$ cat config.mk
export PLATFORM = asap7
export DESIGN_NAME = seq_pattern_tx_flat
export DESIGN_NICKNAME = d
export VERILOG_FILES = /design/src/rtl/seq_pattern_tx_if.sv /design/src/rtl/seq_pattern_tx.sv /design/src/flat_wrapper.sv
export SDC_FILE = /design/constraint.sdc
export NUM_CORES = 1
export LEC_CHECK = 0
export ABC_AREA = 1
export BUFFER_PORTS_ARGS = -buffer_cell BUFx2_ASAP7_75t_R
export CORE_MARGIN = 2
export CORE_UTILIZATION = 40
export CORNER = TC
export DETAILED_ROUTE_END_ITERATION = 8
export MAX_ROUTING_LAYER = M5
export PLACE_DENSITY = 0.61
export RECOVER_POWER = 100
export SLEW_MARGIN = 30
export SYNTH_ARGS = -nofsm -noshare
export SYNTH_HDL_FRONTEND = slang
export SYNTH_SLANG_ARGS = --single-unit
$ cat constraint.sdc
# times in ps, capacitances in fF
create_clock -name clk -period 340 [get_ports clk]
set_input_delay 51 -clock clk [delete_from_list [all_inputs] [get_ports clk]]
set_output_delay 51 -clock clk [all_outputs]
set_load 1 [all_outputs]
$ cat src/rtl/seq_pattern_tx_if.sv
// seq_pattern_tx_if: request handshake and serial output bundle of the
// pattern transmitter. The requester drives the master side and the
// transmitter drives the slave side.
interface seq_pattern_tx_if #(
  parameter int PAT_W = 4,
  parameter int CNT_W = 4,
  parameter int GAP_W = 4
);
  logic             start_valid;
  logic             start_ready;
  logic [PAT_W-1:0] pattern;
  logic [CNT_W-1:0] repeat_cnt;
  logic [GAP_W-1:0] gap_len;
  logic             out;
  logic             out_valid;
  logic             busy;
  logic             done;

  modport master (
    output start_valid, pattern, repeat_cnt, gap_len,
    input  start_ready, out, out_valid, busy, done
  );

  modport slave (
    input  start_valid, pattern, repeat_cnt, gap_len,
    output start_ready, out, out_valid, busy, done
  );
endinterface

$ cat src/rtl/seq_pattern_tx.sv
// seq_pattern_tx: serial pattern transmitter. A pattern accepted over the
// valid/ready request is shifted out MSB-first, one bit per clock, a
// programmable number of times with a programmable idle gap between
// repetitions. Every output is a register, so the bit shown on out is
// prepared one edge ahead of the cycle in which it appears.
module seq_pattern_tx #(
  parameter int PAT_W = 4,
  parameter int CNT_W = 4,
  parameter int GAP_W = 4
) (
  input logic             clk,
  input logic             rst,
  seq_pattern_tx_if.slave txIf
);

  localparam int               BCW      = $clog2(PAT_W) + 1;
  localparam logic [BCW-1:0]   LAST_BIT = BCW'(PAT_W - 1);
  localparam logic [BCW-1:0]   BIT_ONE  = BCW'(1);
  localparam logic [CNT_W-1:0] ONE_REP  = CNT_W'(1);
  localparam logic [GAP_W-1:0] GAP_ONE  = GAP_W'(1);

  // SEND means out currently carries a pattern bit; GAP means an idle
  // cycle between repetitions is currently on the line.
  typedef enum logic [1:0] {
    IDLE = 2'd0,
    SEND = 2'd1,
    GAP  = 2'd2
  } state_e;

  state_e           state_q,      state_d;
  logic [PAT_W-1:0] shift_q,      shift_d;
  logic [PAT_W-1:0] pat_q,        pat_d;
  logic [GAP_W-1:0] gapLen_q,     gapLen_d;
  logic [GAP_W-1:0] gapCnt_q,     gapCnt_d;
  logic [CNT_W-1:0] repLeft_q,    repLeft_d;
  logic [BCW-1:0]   bitCnt_q,     bitCnt_d;
  logic             out_q,        out_d;
  logic             outValid_q,   outValid_d;
  logic             busy_q,       busy_d;
  logic             done_q,       done_d;
  logic             startReady_q, startReady_d;

  // shift_q keeps the bit on the line at its MSB; bitCnt_q is the index of
  // that bit within the current repetition; repLeft_q counts repetitions
  // still owed, including the one in flight.
  always_comb begin
    state_d      = state_q;
    shift_d      = shift_q;
    pat_d        = pat_q;
    gapLen_d     = gapLen_q;
    gapCnt_d     = gapCnt_q;
    repLeft_d    = repLeft_q;
    bitCnt_d     = bitCnt_q;
    out_d        = out_q;
    outValid_d   = outValid_q;
    busy_d       = busy_q;
    done_d       = 1'b0;
    startReady_d = startReady_q;

    unique case (state_q)
      IDLE: begin
        if (txIf.start_valid && startReady_q) begin
          pat_d        = txIf.pattern;
          gapLen_d     = txIf.gap_len;
          repLeft_d    = (txIf.repeat_cnt == '0) ? ONE_REP : txIf.repeat_cnt;
          shift_d      = txIf.pattern;
          bitCnt_d     = '0;
          gapCnt_d     = '0;
          out_d        = txIf.pattern[PAT_W-1];
          outValid_d   = 1'b1;
          busy_d       = 1'b1;
          startReady_d = 1'b0;
          state_d      = SEND;
        end
      end

      SEND: begin
        if (bitCnt_q == LAST_BIT) begin
          if (repLeft_q > ONE_REP) begin
            repLeft_d = repLeft_q - ONE_REP;
            bitCnt_d  = '0;
            if (gapLen_q != '0) begin
              gapCnt_d   = gapLen_q;
              out_d      = 1'b0;
              outValid_d = 1'b0;
              state_d    = GAP;
            end else begin
              shift_d    = pat_q;
              out_d      = pat_q[PAT_W-1];
              outValid_d = 1'b1;
            end
          end else begin
            repLeft_d    = '0;
            bitCnt_d     = '0;
            shift_d      = '0;
            out_d        = 1'b0;
            outValid_d   = 1'b0;
            busy_d       = 1'b0;
            done_d       = 1'b1;
            startReady_d = 1'b1;
            state_d      = IDLE;
          end
        end else begin
          shift_d  = shift_q << 1;
          bitCnt_d = bitCnt_q + BIT_ONE;
          out_d    = shift_q[PAT_W-2];
        end
      end

      GAP: begin
        if (gapCnt_q <= GAP_ONE) begin
          gapCnt_d   = '0;
          shift_d    = pat_q;
          bitCnt_d   = '0;
          out_d      = pat_q[PAT_W-1];
          outValid_d = 1'b1;
          state_d    = SEND;
        end else begin
          gapCnt_d = gapCnt_q - GAP_ONE;
        end
      end

      default: begin
        state_d = IDLE;
      end
    endcase
  end

  // State and output registers; reset drops any stream in flight at once.
  always_ff @(posedge clk or posedge rst) begin
    if (rst) begin
      state_q      <= IDLE;
      shift_q      <= '0;
      pat_q        <= '0;
      gapLen_q     <= '0;
      gapCnt_q     <= '0;
      repLeft_q    <= '0;
      bitCnt_q     <= '0;
      out_q        <= 1'b0;
      outValid_q   <= 1'b0;
      busy_q       <= 1'b0;
      done_q       <= 1'b0;
      startReady_q <= 1'b1;
    end else begin
      state_q      <= state_d;
      shift_q      <= shift_d;
      pat_q        <= pat_d;
      gapLen_q     <= gapLen_d;
      gapCnt_q     <= gapCnt_d;
      repLeft_q    <= repLeft_d;
      bitCnt_q     <= bitCnt_d;
      out_q        <= out_d;
      outValid_q   <= outValid_d;
      busy_q       <= busy_d;
      done_q       <= done_d;
      startReady_q <= startReady_d;
    end
  end

  assign txIf.start_ready = startReady_q;
  assign txIf.out         = out_q;
  assign txIf.out_valid   = outValid_q;
  assign txIf.busy        = busy_q;
  assign txIf.done        = done_q;

endmodule

$ cat src/flat_wrapper.sv
// flat-port wrapper written by rule: the top's interface ports become plain ports
module seq_pattern_tx_flat 
#(
  parameter int PAT_W = 4,
  parameter int CNT_W = 4,
  parameter int GAP_W = 4
)
  (clk, rst, txIf_start_valid, txIf_pattern, txIf_repeat_cnt, txIf_gap_len, txIf_start_ready, txIf_out, txIf_out_valid, txIf_busy, txIf_done);
  seq_pattern_tx_if #(.PAT_W(PAT_W), .CNT_W(CNT_W), .GAP_W(GAP_W)) txIf_i ();
  input logic clk;
  input logic rst;
  input wire logic [$bits(txIf_i.start_valid)-1:0] txIf_start_valid;
  input wire logic [$bits(txIf_i.pattern)-1:0] txIf_pattern;
  input wire logic [$bits(txIf_i.repeat_cnt)-1:0] txIf_repeat_cnt;
  input wire logic [$bits(txIf_i.gap_len)-1:0] txIf_gap_len;
  output wire logic [$bits(txIf_i.start_ready)-1:0] txIf_start_ready;
  output wire logic [$bits(txIf_i.out)-1:0] txIf_out;
  output wire logic [$bits(txIf_i.out_valid)-1:0] txIf_out_valid;
  output wire logic [$bits(txIf_i.busy)-1:0] txIf_busy;
  output wire logic [$bits(txIf_i.done)-1:0] txIf_done;
  assign txIf_i.start_valid = txIf_start_valid;
  assign txIf_i.pattern = txIf_pattern;
  assign txIf_i.repeat_cnt = txIf_repeat_cnt;
  assign txIf_i.gap_len = txIf_gap_len;
  assign txIf_start_ready = txIf_i.start_ready;
  assign txIf_out = txIf_i.out;
  assign txIf_out_valid = txIf_i.out_valid;
  assign txIf_busy = txIf_i.busy;
  assign txIf_done = txIf_i.done;
  seq_pattern_tx #(.PAT_W(PAT_W), .CNT_W(CNT_W), .GAP_W(GAP_W)) u_core (.clk(clk), .rst(rst), .txIf(txIf_i));
endmodule
* After elaboration in Yosys (flattened, before gate mapping)
Cells that the tools add are included.
** Word-level totals
- Register bits after elaboration :: 29
** Operators by class
- Add/subtract/negate cells :: 3
- Order comparisons :: 2
- Eq/ne operators :: 11
- Mux-type cells :: 49
- Reduce and logical (&&, ||, !) cells :: 14
** Operator list (count)
- 4-bit two-way mux :: 9
- 3-bit two-way mux :: 8
- 1-bit two-way mux :: 18
- 3-bit one-hot mux with 3 select lines :: 2
- 4-bit AND reduction :: 4
- 4-bit one-hot mux with 3 select lines :: 1
- 2-bit two-way mux :: 5
- 2-bit by 1-bit inequality test with 1-bit output, second input constant :: 5
- 4-bit one-hot mux with 2 select lines :: 1
- 4-bit by 1-bit subtractor with 4-bit output, second input constant :: 2
- 1-bit one-hot mux with 3 select lines :: 2
- 2-bit one-hot mux with 3 select lines :: 1
- 3-bit AND reduction :: 2
- 5-bit AND reduction :: 1
- 4-bit by 1-bit > comparator with 1-bit output, second input constant :: 1
- 4-bit by 1-bit less-or-equal comparator with 1-bit output, second input constant :: 1
- 4-bit zero test :: 1
- 4-bit inequality test, second input constant :: 1
- 1-bit one-hot mux with 2 select lines :: 2
- 4-bit nonzero test :: 1
- 3-bit by 1-bit adder with 3-bit output, second input constant :: 1
- 3-bit by 2-bit == test with 1-bit output, second input constant :: 1
- 3-bit inequality test, second input constant :: 1
- 3-bit nonzero test :: 1
- 7 further kinds :: 7

* Logic depth before layout (Yosys ltp)
Gate-level depths: netlist of run 1.
- Depth after elaboration :: 5
- Mapped depth :: 7
- Mapped depth without buffers :: 7

* Least setup slack after synthesis of run 1
Ideal clock, no wire load.
- Kind :: reg-to-reg
- Start point :: register u_core.state_q[1]
- End point :: register u_core.shift_q[0]
- Library setup time :: 27.9 ps
- Arrival :: 228.3 ps
- Required time :: 312.1 ps
- Setup slack :: 83.8 ps
- Stages on the path, launching flop included :: 8
- Path buffers :: 0
- Period minus slack after synthesis :: 256.2 ps
- Cells stage by stage :: DFFASRHQNx1 > INVx4 > NOR2x2 > INVx6 > NOR2x2 > NAND2x2 > OAI21x1 > OAI21x1
** Between the ends
- Word-level cells in the longest chain between the ends :: 3
- Elaborated cells between the ends (all ways) :: 9
- Those cells by class :: 5 x eq/ne; 1 x mux; 3 x reduce/logical
** RTL lines
- start: declaration :: line seq_pattern_tx.sv:30 : state_e state_q, state_d;
- start signal: assignment :: line seq_pattern_tx.sv:145 : state_q <= state_d;
- 2-bit by 1-bit == test with 1-bit output (tied with other cells) :: line seq_pattern_tx.sv:60 : unique case (state_q)
- 4-bit inequality test (no source line) (tied with other cells)
- 4-bit AND reduction (no source line)
- end signal: assignment :: line seq_pattern_tx.sv:146 : shift_q <= shift_d;
- end: declaration :: line seq_pattern_tx.sv:31 : logic [PAT_W-1:0] shift_q, shift_d;
Several ways; a longest one is shown, not always the timed one.
A chain may end at the register's enable or synchronous reset.

* Worst setup path after layout of run 1
- Start point :: register u_core.state_q[1]
- End point :: register u_core.shift_q[2]
The elaborated chain is that of the path after synthesis.

==> summary.txt, run 1 <==
Drt first pass iters = 3
Tmin final = 298 ps
Post-Layout Cell Count = 301
Area Overhead vs Synth = 16.9%
Die X = 12.2 um
Max IR drop VDD = 3680 uV
Total number of vias = 1685
Static leakage = 0.0195 uW
DIE HEIGHT = 12.2 um
Routed Antenna Nets = 0
Adder-Cell Fraction of Synth Area = 0%
Wirelength per Cell = 1.55 um
Seq/Total Area, Yosys = 40.9%
Number of global-route vias before repair = 1646
Clock buffer depth = 2
Setup TNS = 0 ps
Slowest CP cell = DFFASRHQNx1
Max_cap viols = 0
Initial Utilization = 42.4%
Most used cell, CP = OAI21x1
Post-synthesis xor/xnor area fraction = 3.58%
GRT Overall Usage = 5.28%
Critical path class = reg2reg
Clock sinks = 29
Setup bufs post-CTS = 0
Fin. max-slew vios = 0
Clock root cell = BUFx2
Unrepaired setup endpoints after global routing = false
Status = completed
Yosys cell types = 29
Drt via density = 5.60
Largest net degree at the start of global routing = 19
CTS tree = done
CTS resizes = 0
Final wirelength = 466 um
CP startpoint kind = flip-flop
Final period util = 87.6%
Req. time, crit path = 370 ps
Die ar. = 149 um2
Placed instance count = 293
Number of diodes = 0
Core Region = 63.4 um2
Post-Synthesis Cells = 188
Detail Placement HPWL = 368 um
Peak Freq = 3360 MHz
Ys Warns = 1
RD Place Congestion = 0.585
PortBufs = 19
DR iter-0 viols = 10
Normalized max-slew margin = 65.4%
Worst-skew pair later-pin latency = 50 ps
Avg Cell Area, Syn = 0.143 um2
Critical Path, Cell by Cell = INVx4, NOR2x1, INVx6, NOR2x2, NAND2x2, OAI21x1, OAI21x1
Yosys reg bits = 29
FP Rows = 29
Worst min-delay path category = in2async
Final hold viol count = 0
Post-synthesis simple-gate area fraction = 21.0%
Main combinational cell family by area after synthesis = compound AO/OA/AOI/OAI gates
CP endpoint kind = flip-flop
Worst-path clk slew = 28 ps
Final setup fails = 0
Critical path peak fanout = 10
# nets final = 257
Clock Skews = 4.65 ps
M3 wire length = 214 um
Pwr dens = 17200 nW/um2
Worst reg-to-reg setup slack = 42 ps
Asr flop ratio synth = 100%
Global route overflow = 0
Netlist Area Pre-Place = 26.9 um2
Global-route wire length before repair = 789 um
Drt drc = 0
# hold bufs at CTS = 0
M2 Routed Length = 195 um
Worst-margin pin slew = 111 ps
Arrival time worst endpoint = 328 ps
Ports = 20
CP peak stage delay = 89 ps
Compound-Gate Fraction of Synth Area = 27.5%
Fillcell total = 361
M4 wire len = 35 um
TritonCTS Buffers = 5
Share of layout cells above drive strength 1 = 24.7%
Primary FF master, synth = DFFASRHQNx1
CTS HTree Levels = 2
final timing paths:
check                                             startpoint                                 to  depth (start not counted)
min reg2reg                u_core.txIf.out_valid$_DFFE_PP0P_  u_core.txIf.out_valid$_DFFE_PP0P_                          1
min in group clk                             txIf_gap_len[1]     u_core.gapLen_q[1]$_DFFE_PP0P_                          2
min                                                      rst     u_core.gapCnt_q[0]$_DFFE_PP0P_                          2
max                            u_core.state_q[1]$_DFFE_PP0P_      u_core.shift_q[2]$_DFFE_PP0P_                          7
max in group asynchronous                                rst        u_core.pat_q[3]$_DFFE_PP0P_                          3
max reg2reg                    u_core.state_q[1]$_DFFE_PP0P_      u_core.shift_q[2]$_DFFE_PP0P_                          7
cells by family (layout without fill, tap and decap cells):
group	count (synthesis)	in the layout
and+or+nand+nor	55	55
other	1	29
xor gates and xnor gates	6	6
buffers and inverters	34	61
AOI/OAI and AO/OA	63	63
DFF	29	29
synthesized netlist by cell type, drive strengths merged (2+ instances only):
library cell   n  area (um2)
AND2           3       0.321
DFFASRHQN     29        11.0
AO21           4       0.350
BUF            2       0.292
NOR2           8       0.816
OA21          11        1.12
AND3           2       0.175
XNOR2          2       0.321
AOI22          4       0.583
OA22           4       0.583
OAI21         29        3.38
NAND2         35        3.35
XOR2           4       0.642
NOR3           2       0.321
AOI21          8       0.933
INV           32        1.55
NAND3          3       0.481
report_power, final:
group / total [uW] / internal [uW] / switching [uW]
logic: 291 / 119 / 172
registers: 194 / 153 / 41.6
clock network: 56.7 / 23.5 / 33.3
total: 542 / 295 / 247
layer usage:
metal | up-vias | GRT usage (%) | share of wire [%]
M4 | 15 | 1.78 | 7.5
M2 | 927 | 8.97 | 42
M1 | 689 | - | -
M5 | 0 | 1.61 | 4.7
M3 | 54 | 7.53 | 46
M6 | 0 | - | 0
M7 | - | - | 0
critical path: cells and delay by family (launching register included):
family / cells / cell delay (ps)
AOI/OAI and AO/OA: 2 / 39
buffers and inverters: 2 / 47
DFF: 1 / 89
and+or+nand+nor: 3 / 99
sequential cells by signal (all words and copies together), names as in the netlist:
signal / count
u_core.bitCnt_q: 3
u_core.gapCnt_q: 4
u_core.gapLen_q: 4
u_core.pat_q: 4
u_core.repLeft_q: 4
u_core.shift_q: 3
u_core.state_q: 2
u_core.txIf.busy: 1
u_core.txIf.done: 1
u_core.txIf.out: 1
u_core.txIf.out_valid: 1
u_core.txIf.start_ready: 1
placed cells by master (no fill, tap or decap):
cell,Yosys,final
NOR2x2,2,1
AOI22x1,4,4
OAI21x1,29,29
NOR2x1,6,7
XOR2x2,4,4
BUFx2,0,29
XNOR2x2,2,2
OAI22x1,1,1
OA21x2,11,11
NAND3x1,3,3
INVx1,28,30
AOI21x1,8,8
DFFASRHQNx1,29,29
AO22x1,1,1
NOR3x1,2,2
AND3x1,2,2
NAND2x2,5,3
NAND2x1,30,32
OA22x2,4,4
OR3x1,1,1
INVx4,1,1
AND2x2,2,2
AOI211x1,1,1
TIEHIx1,1,29
INVx6,1,1
OR2x2,1,1
AO21x1,4,4
AND2x4,1,1
stage by stage:
step / power (uW) / setup slack [ps] / area, um2 / util, % / hold slack (ps)
finish: 542 / 42.1 / 31.4 / 49.5 / 18.2
global route: 567 / 26.7 / 31.4 / 49.5 / 16.4
CTS: 550 / 65.9 / 31.7 / 49.9 / 18.6
detailed placement: 493 / 66.4 / 31.1 / 49.0 / 58.2
global placement: 493 / 69.2 / 31.1 / 49.0 / 57.5
floorplan: 457 / 83.8 / 28.1 / - / 54.8
cell type report:
| cell class | count | area (um2) | share of cell area [%] |
|---|---|---|---|
| Multi-Input combinational cell | 124 | 13.8 | 44.0 |
| Sequential cell | 29 | 11.0 | 35.0 |
| Tap cell | 58 | 1.69 | 5.38 |
| Timing Repair Buffer | 21 | 1.53 | 4.87 |
| Inverter | 32 | 1.52 | 4.83 |
| Tie cell | 29 | 1.27 | 4.04 |
| Clock buffer | 8 | 0.583 | 1.86 |
(Power assumes the default switching activity.)
==> run 2: changes to the inputs <==
clock period = 310 ps   (was 340 ps; I/O delays follow)
==> run 2 against run 1 <==
Via count grew 2.0%; combinational power grew 8.9%; global-route usage is essentially flat; clock power grew 11%; critical path type unchanged; non-clock buffer count is the same; cell area is essentially flat; worst hold slack lost 5.1 ps; sequential share of layout area is essentially flat; first-iteration DRC count grew to 2.7 times the previous value.
==> summary.txt, run 2 (synthesis gave the netlist of run 1 again) <==
Number of global-route vias before repair = 1651 (was 1646)
Clock sinks = 29 (unchanged)
Critical Path, Cell by Cell = INVx2, NOR2x1, NAND2x1, NAND2x1, NAND2x1, OAI21x1 (was INVx4, NOR2x1, INVx6, NOR2x2, NAND2x2, OAI21x1, OAI21x1)
Power Internal = 323 uW (was 295 uW)
Final wirelength = 462 um (was 466 um)
Clock root cell = BUFx2 (unchanged)
# nets final = 257 (unchanged)
Final hold viol count = 0 (unchanged)
Core Region = 63.4 um2 (unchanged)
Post-Layout Cell Count = 301 (unchanged)
CTS resizes = 0 (unchanged)
Crit path capture = u_core.txIf.out$_DFFE_PP0P_ (was u_core.shift_q[2]$_DFFE_PP0P_)
Drt first pass iters = 3 (unchanged)
Max_cap viols = 0 (unchanged)
Setup TNS = 0 ps (unchanged)
DIE HEIGHT = 12.2 um (unchanged)
Status = completed (unchanged)
Static leakage = 0.0196 uW (was 0.0195 uW)
Peak Freq = 3640 MHz (was 3360 MHz)
Commonest non-fill, non-tap cell in the layout = NAND2x1 (unchanged)
Worst reg-to-reg setup slack = 35 ps (was 42 ps)
Pwr dens = 18900 nW/um2 (was 17200 nW/um2)
Die X = 12.2 um (unchanged)
CP Launch Point = u_core.state_q[0]$_DFFE_PP0P_ (was u_core.state_q[1]$_DFFE_PP0P_)
Crit path buffers/inverters = 1 (was 2)
PortBufs = 19 (unchanged)
Cells on worst reg2reg path = 6 (was 7)
Final period util = 88.7% (was 87.6%)
Drt drc = 0 (unchanged)
Clock power share = 10.6% (was 10.5%)
DR iter-0 viols = 27 (was 10)
# hold bufs at CTS = 0 (unchanged)
CP peak stage delay = 88 ps (was 89 ps)
RD Place Congestion = 0.584 (was 0.585)
Wirelength per Cell = 1.53 um (was 1.55 um)
Critical path class = reg2reg (unchanged)
GRT Overall Usage = 5.26% (was 5.28%)
CTS tree = done (unchanged)
Critical path peak fanout = 8 (was 10)
Ports = 20 (unchanged)
Unrepaired setup endpoints after global routing = false (unchanged)
Area Overhead vs Synth = 16.9% (about the same)
Largest net degree at the start of global routing = 19 (unchanged)
Max IR drop VDD = 3580 uV (was 3680 uV)
Clock buffer depth = 2 (unchanged)
Share of layout cells above drive strength 1 = 25.1% (was 24.7%)
Tmin final = 275 ps (was 298 ps)
Total number of vias = 1718 (was 1685)
CTS HTree Levels = 2 (unchanged)
Sw frac = 45.6% (about the same)
Final setup fails = 0 (unchanged)
CP startpoint kind = flip-flop (unchanged)
Crit. path cell count = 6 (was 7)
Normalized max-slew margin = 66.5% (was 65.4%)
TritonCTS Buffers = 5 (unchanged)
Slowest CP cell = DFFASRHQNx1 (unchanged)
FP Rows = 29 (unchanged)
Worst min-delay path category = in2async (unchanged)
Detail Placement HPWL = 366 um (was 368 um)
Routed Antenna Nets = 0 (unchanged)
Comb power frac = 53.4% (was 53.7%)
Worst-margin pin slew = 107 ps (was 111 ps)
Req. time, crit path = 344 ps (was 370 ps)
Setup bufs post-CTS = 0 (unchanged)
Arrival time worst endpoint = 309 ps (was 328 ps)
CP endpoint kind = flip-flop (unchanged)
Critical R2R Capture = u_core.txIf.out$_DFFE_PP0P_ (was u_core.shift_q[2]$_DFFE_PP0P_)
Global route overflow = 0 (unchanged)
Switch Pwr = 271 uW (was 247 uW)
Delay-heaviest family, CP = simple AND/OR/NAND/NOR gates (unchanged)
Worst-skew pair later-pin latency = 51 ps (was 50 ps)
Fillcell total = 359 (was 361)
Number of diodes = 0 (unchanged)
Clock Skews = 4.96 ps (was 4.65 ps)
Sequential Power Share = 36.0% (was 35.9%)
Worst-path clk slew = 29 ps (was 28 ps)
Global-route wire length before repair = 784 um (was 789 um)
Most used cell, CP = NAND2x1 (was OAI21x1)
Drt via density = 5.71 (was 5.60)
FF-to-FF Start = u_core.state_q[0]$_DFFE_PP0P_ (was u_core.state_q[1]$_DFFE_PP0P_)
Initial Utilization = 42.4% (unchanged)
Placed instance count = 293 (unchanged)
Die ar. = 149 um2 (unchanged)
Fin. max-slew vios = 0 (unchanged)
==> run 2: power groups by stage <==
stage | sequential, uW | combinational (uW) | clock [uW]
final | 214 | 317 | 63.1
after global routing | 218 | 335 | 68.1
after CTS | 215 | 324 | 64.1
after detailed placement | 218 | 323 | 0
after global placement | 218 | 323 | 0
after floorplan | 212 | 289 | 0
==> run 2: cell type report <==
type / instances / area (um2) / area share, %
clock buffers: 8 / 0.583 / 1.86
inverters: 32 / 1.53 / 4.87
well taps: 58 / 1.69 / 5.38
tie cells: 29 / 1.27 / 4.04
flip-flops and latches: 29 / 11.0 / 35.0
repair buffers: 21 / 1.53 / 4.87
multi-input cells: 124 / 13.8 / 44.0
==> run 2: worst min-delay path by stage <==
stage	from	to	slack (ps)
finish	rst	u_core.gapCnt_q[0]$_DFFE_PP0P_	13
global route	txIf_gap_len[3]	u_core.gapLen_q[3]$_DFFE_PP0P_	12
floorplan	txIf_repeat_cnt[2]	u_core.repLeft_q[2]$_DFFE_PP0P_	54
CTS	txIf_gap_len[1]	u_core.gapLen_q[1]$_DFFE_PP0P_	14
global placement	u_core.txIf.busy$_DFFE_PP0P_	u_core.txIf.busy$_DFFE_PP0P_	57
detailed placement	u_core.txIf.out_valid$_DFFE_PP0P_	u_core.txIf.out_valid$_DFFE_PP0P_	58
==> run 2: per-stage QoR <==
step	util, %	area, um2	power, uW	hold WS, ps	worst slack, ps
floorplan	-	28.1	501	54.1	53.8
global placement	49.0	31.1	541	57.5	39.2
detailed placement	49.0	31.1	541	58.0	37.3
CTS	49.9	31.7	603	14.0	36.4
global route	49.6	31.4	622	11.8	19.0
finish	49.6	31.4	594	13.1	34.9
==> run 2: layer usage <==
layer  global-route usage [%]  share of wire (%)  wire length, um  vias up
M1                          -                  -                -      689
M2                       8.67                 42              192      963
M3                       7.41                 46              212       47
M4                       2.15                8.0               37       19
M5                       1.64                4.5               21        0
M6                          -                  0                0        0
M7                          -                  0                0        -
==> run 3: changes to the inputs <==
--- a/config.mk
+++ b/config.mk
@@ -11,4 +11,5 @@
 export CORE_UTILIZATION = 40
 export CORNER = TC
+export CTS_BUF_LIST = BUFx8_ASAP7_75t_R
 export DETAILED_ROUTE_END_ITERATION = 8
 export MAX_ROUTING_LAYER = M5
==> constraint.sdc (replaced) <==
# times in ps, capacitances in fF
create_clock -name clk -period 310 [get_ports clk]
set_input_delay 46.5 -clock clk [delete_from_list [all_inputs] [get_ports clk]]
set_output_delay 46.5 -clock clk [all_outputs]
set_load 10 [all_outputs]
==> run 3 against run 2 <==
Global-route usage grew 0.067 points; worst hold slack improved by 8.8 ps; sequential share of layout area is 0.46 points lower; die area stayed put; routed wire length rose by 2.2%; utilization is 0.67 points higher; combinational power rose by 7.9%; via count is 0.87% lower; critical path depth is the same; critical path type unchanged.
==> summary.txt, run 3 (synthesis gave the netlist of run 1 again) <==
Max_cap viols = 0 (unchanged)
Peak Freq = 3640 MHz (about the same)
Arrival time worst endpoint = 302 ps (was 309 ps)
DIE HEIGHT = 12.2 um (unchanged)
CTS resizes = 0 (unchanged)
CP endpoint kind = flip-flop (unchanged)
# hold bufs at CTS = 0 (unchanged)
Tmin final = 275 ps (about the same)
Status = completed (unchanged)
Ports = 20 (unchanged)
PortBufs = 19 (unchanged)
Number of global-route vias before repair = 1660 (was 1651)
Total number of vias = 1703 (was 1718)
Worst-skew pair later-pin latency = 46 ps (was 51 ps)
Max IR drop VDD = 3930 uV (was 3580 uV)
Setup bufs post-CTS = 0 (unchanged)
# nets final = 257 (unchanged)
Reg area = 11.0 um2 (unchanged)
Fillcell total = 354 (was 359)
Drt drc = 0 (unchanged)
DR iter-0 viols = 36 (was 27)
Setup TNS = 0 ps (unchanged)
Clock root cell = BUFx8 (was BUFx2)
Worst setup margin = 35.3 ps (was 34.9 ps)
FP Rows = 29 (unchanged)
Unrepaired setup endpoints after global routing = false (unchanged)
Post-Place Setup Slack = 37.3 ps (unchanged)
Critical path peak fanout = 8 (unchanged)
Worst-margin pin slew = 107 ps (about the same)
Worst-path clk slew = 14 ps (was 29 ps)
Worst min-delay path category = in2async (unchanged)
TritonCTS Buffers = 5 (unchanged)
Drt via density = 5.66 (was 5.71)
Area of the multi-input gates = 13.8 um2 (unchanged)
Clock buffer depth = 2 (unchanged)
Critical path class = reg2reg (unchanged)
RD Place Congestion = 0.584 (unchanged)
Share of layout cells above drive strength 1 = 23.9% (was 25.1%)
Global route overflow = 0 (unchanged)
Routed Antenna Nets = 0 (unchanged)
Final hold viol count = 0 (unchanged)
Most frequent cells in the layout = 33 x NAND2x1, 32 x INVx1, 29 x OAI21x1, 29 x DFFASRHQNx1, 29 x TIEHIx1
Wirelength per Cell = 1.57 um (was 1.53 um)
Clock sinks = 29 (unchanged)
Final period util = 88.6% (was 88.7%)
Req. time, crit path = 337 ps (was 344 ps)
Final core utilization = 50.2% (was 49.6%)
Core Region = 63.4 um2 (unchanged)
Commonest non-fill, non-tap cell in the layout = NAND2x1 (unchanged)
Static leakage = 0.0203 uW (was 0.0196 uW)
Number of diodes = 0 (unchanged)
Pwr dens = 20500 nW/um2 (was 18900 nW/um2)
Fin. max-slew vios = 0 (unchanged)
CTS tree = done (unchanged)
Initial Utilization = 42.4% (unchanged)
Die ar. = 149 um2 (unchanged)
CP startpoint kind = flip-flop (unchanged)
Normalized max-slew margin = 66.5% (about the same)
Global-route wire length before repair = 791 um (was 784 um)
Final wirelength = 472 um (was 462 um)
Final setup fails = 0 (unchanged)
Die X = 12.2 um (unchanged)
Largest net degree at the start of global routing = 19 (unchanged)
Placed instance count = 293 (unchanged)
Detail Placement HPWL = 366 um (unchanged)
CTS HTree Levels = 2 (unchanged)
Drt first pass iters = 3 (unchanged)
Clock Skews = 1.82 ps (was 4.96 ps)
Post-Layout Cell Count = 301 (unchanged)
GRT Overall Usage = 5.33% (was 5.26%)
Area Overhead vs Synth = 18.5% (was 16.9%)
run 3: cell types whose count changed in the layout (fill, tap and decap cells not counted):
cell   change
INVx1      +3
BUFx2      -8
BUFx8      +5
run 3: cell type report:
type                    count  area share [%]
tie cells                  29            3.98
flip-flops and latches     29            34.5
clock inverters             3           0.412
multi-input cells         124            43.4
well taps                  58            5.31
clock buffers               5            2.75
inverters                  32            4.81
repair buffers             21            4.81
run 3: path summary, 6_finish.rpt:
path	cells after the start	slack (ps)	end	startpoint
max in group asynchronous	3	193	u_core.shift_q[0]$_DFFE_PP0P_	rst
max	6	35	u_core.txIf.out$_DFFE_PP0P_	u_core.state_q[0]$_DFFE_PP0P_
min in group clk	2	23	u_core.gapLen_q[1]$_DFFE_PP0P_	txIf_gap_len[1]
max reg2reg	6	35	u_core.txIf.out$_DFFE_PP0P_	u_core.state_q[0]$_DFFE_PP0P_
min	2	22	u_core.gapCnt_q[0]$_DFFE_PP0P_	rst
min reg2reg	1	58	u_core.txIf.busy$_DFFE_PP0P_	u_core.txIf.busy$_DFFE_PP0P_
run 3: critical path: stages, from the launching register on:
cell and delay, ps:
DFFASRHQNx1 83, INVx2 23, NOR2x1 34, NAND2x1 28, NAND2x1 52, NAND2x1 22, OAI21x1 11
run 3: metal layers:
| layer | routed length, um | track usage, % |
|---|---|---|
| M5 | 21 | 1.72 |
| M6 | 0 | - |
| M7 | 0 | - |
| M2 | 188 | 8.64 |
| M3 | 221 | 7.65 |
| M4 | 41 | 2.07 |
run 3: power breakdown:
part           internal [uW]  switching [uW]
clock                   56.4            39.8
sequential               169            46.3
combinational            130             212
total                    355             298
run 3: per-stage QoR:
| stage | power (uW) | hold WS (ps) | cell area (um2) |
|---|---|---|---|
| CTS | 663 | 23.0 | 32.1 |
| detailed placement | 565 | 58.0 | 31.1 |
| floorplan | 525 | 54.1 | 28.1 |
| global route | 681 | 22.2 | 31.9 |
| finish | 653 | 21.9 | 31.9 |
| global placement | 565 | 57.5 | 31.1 |
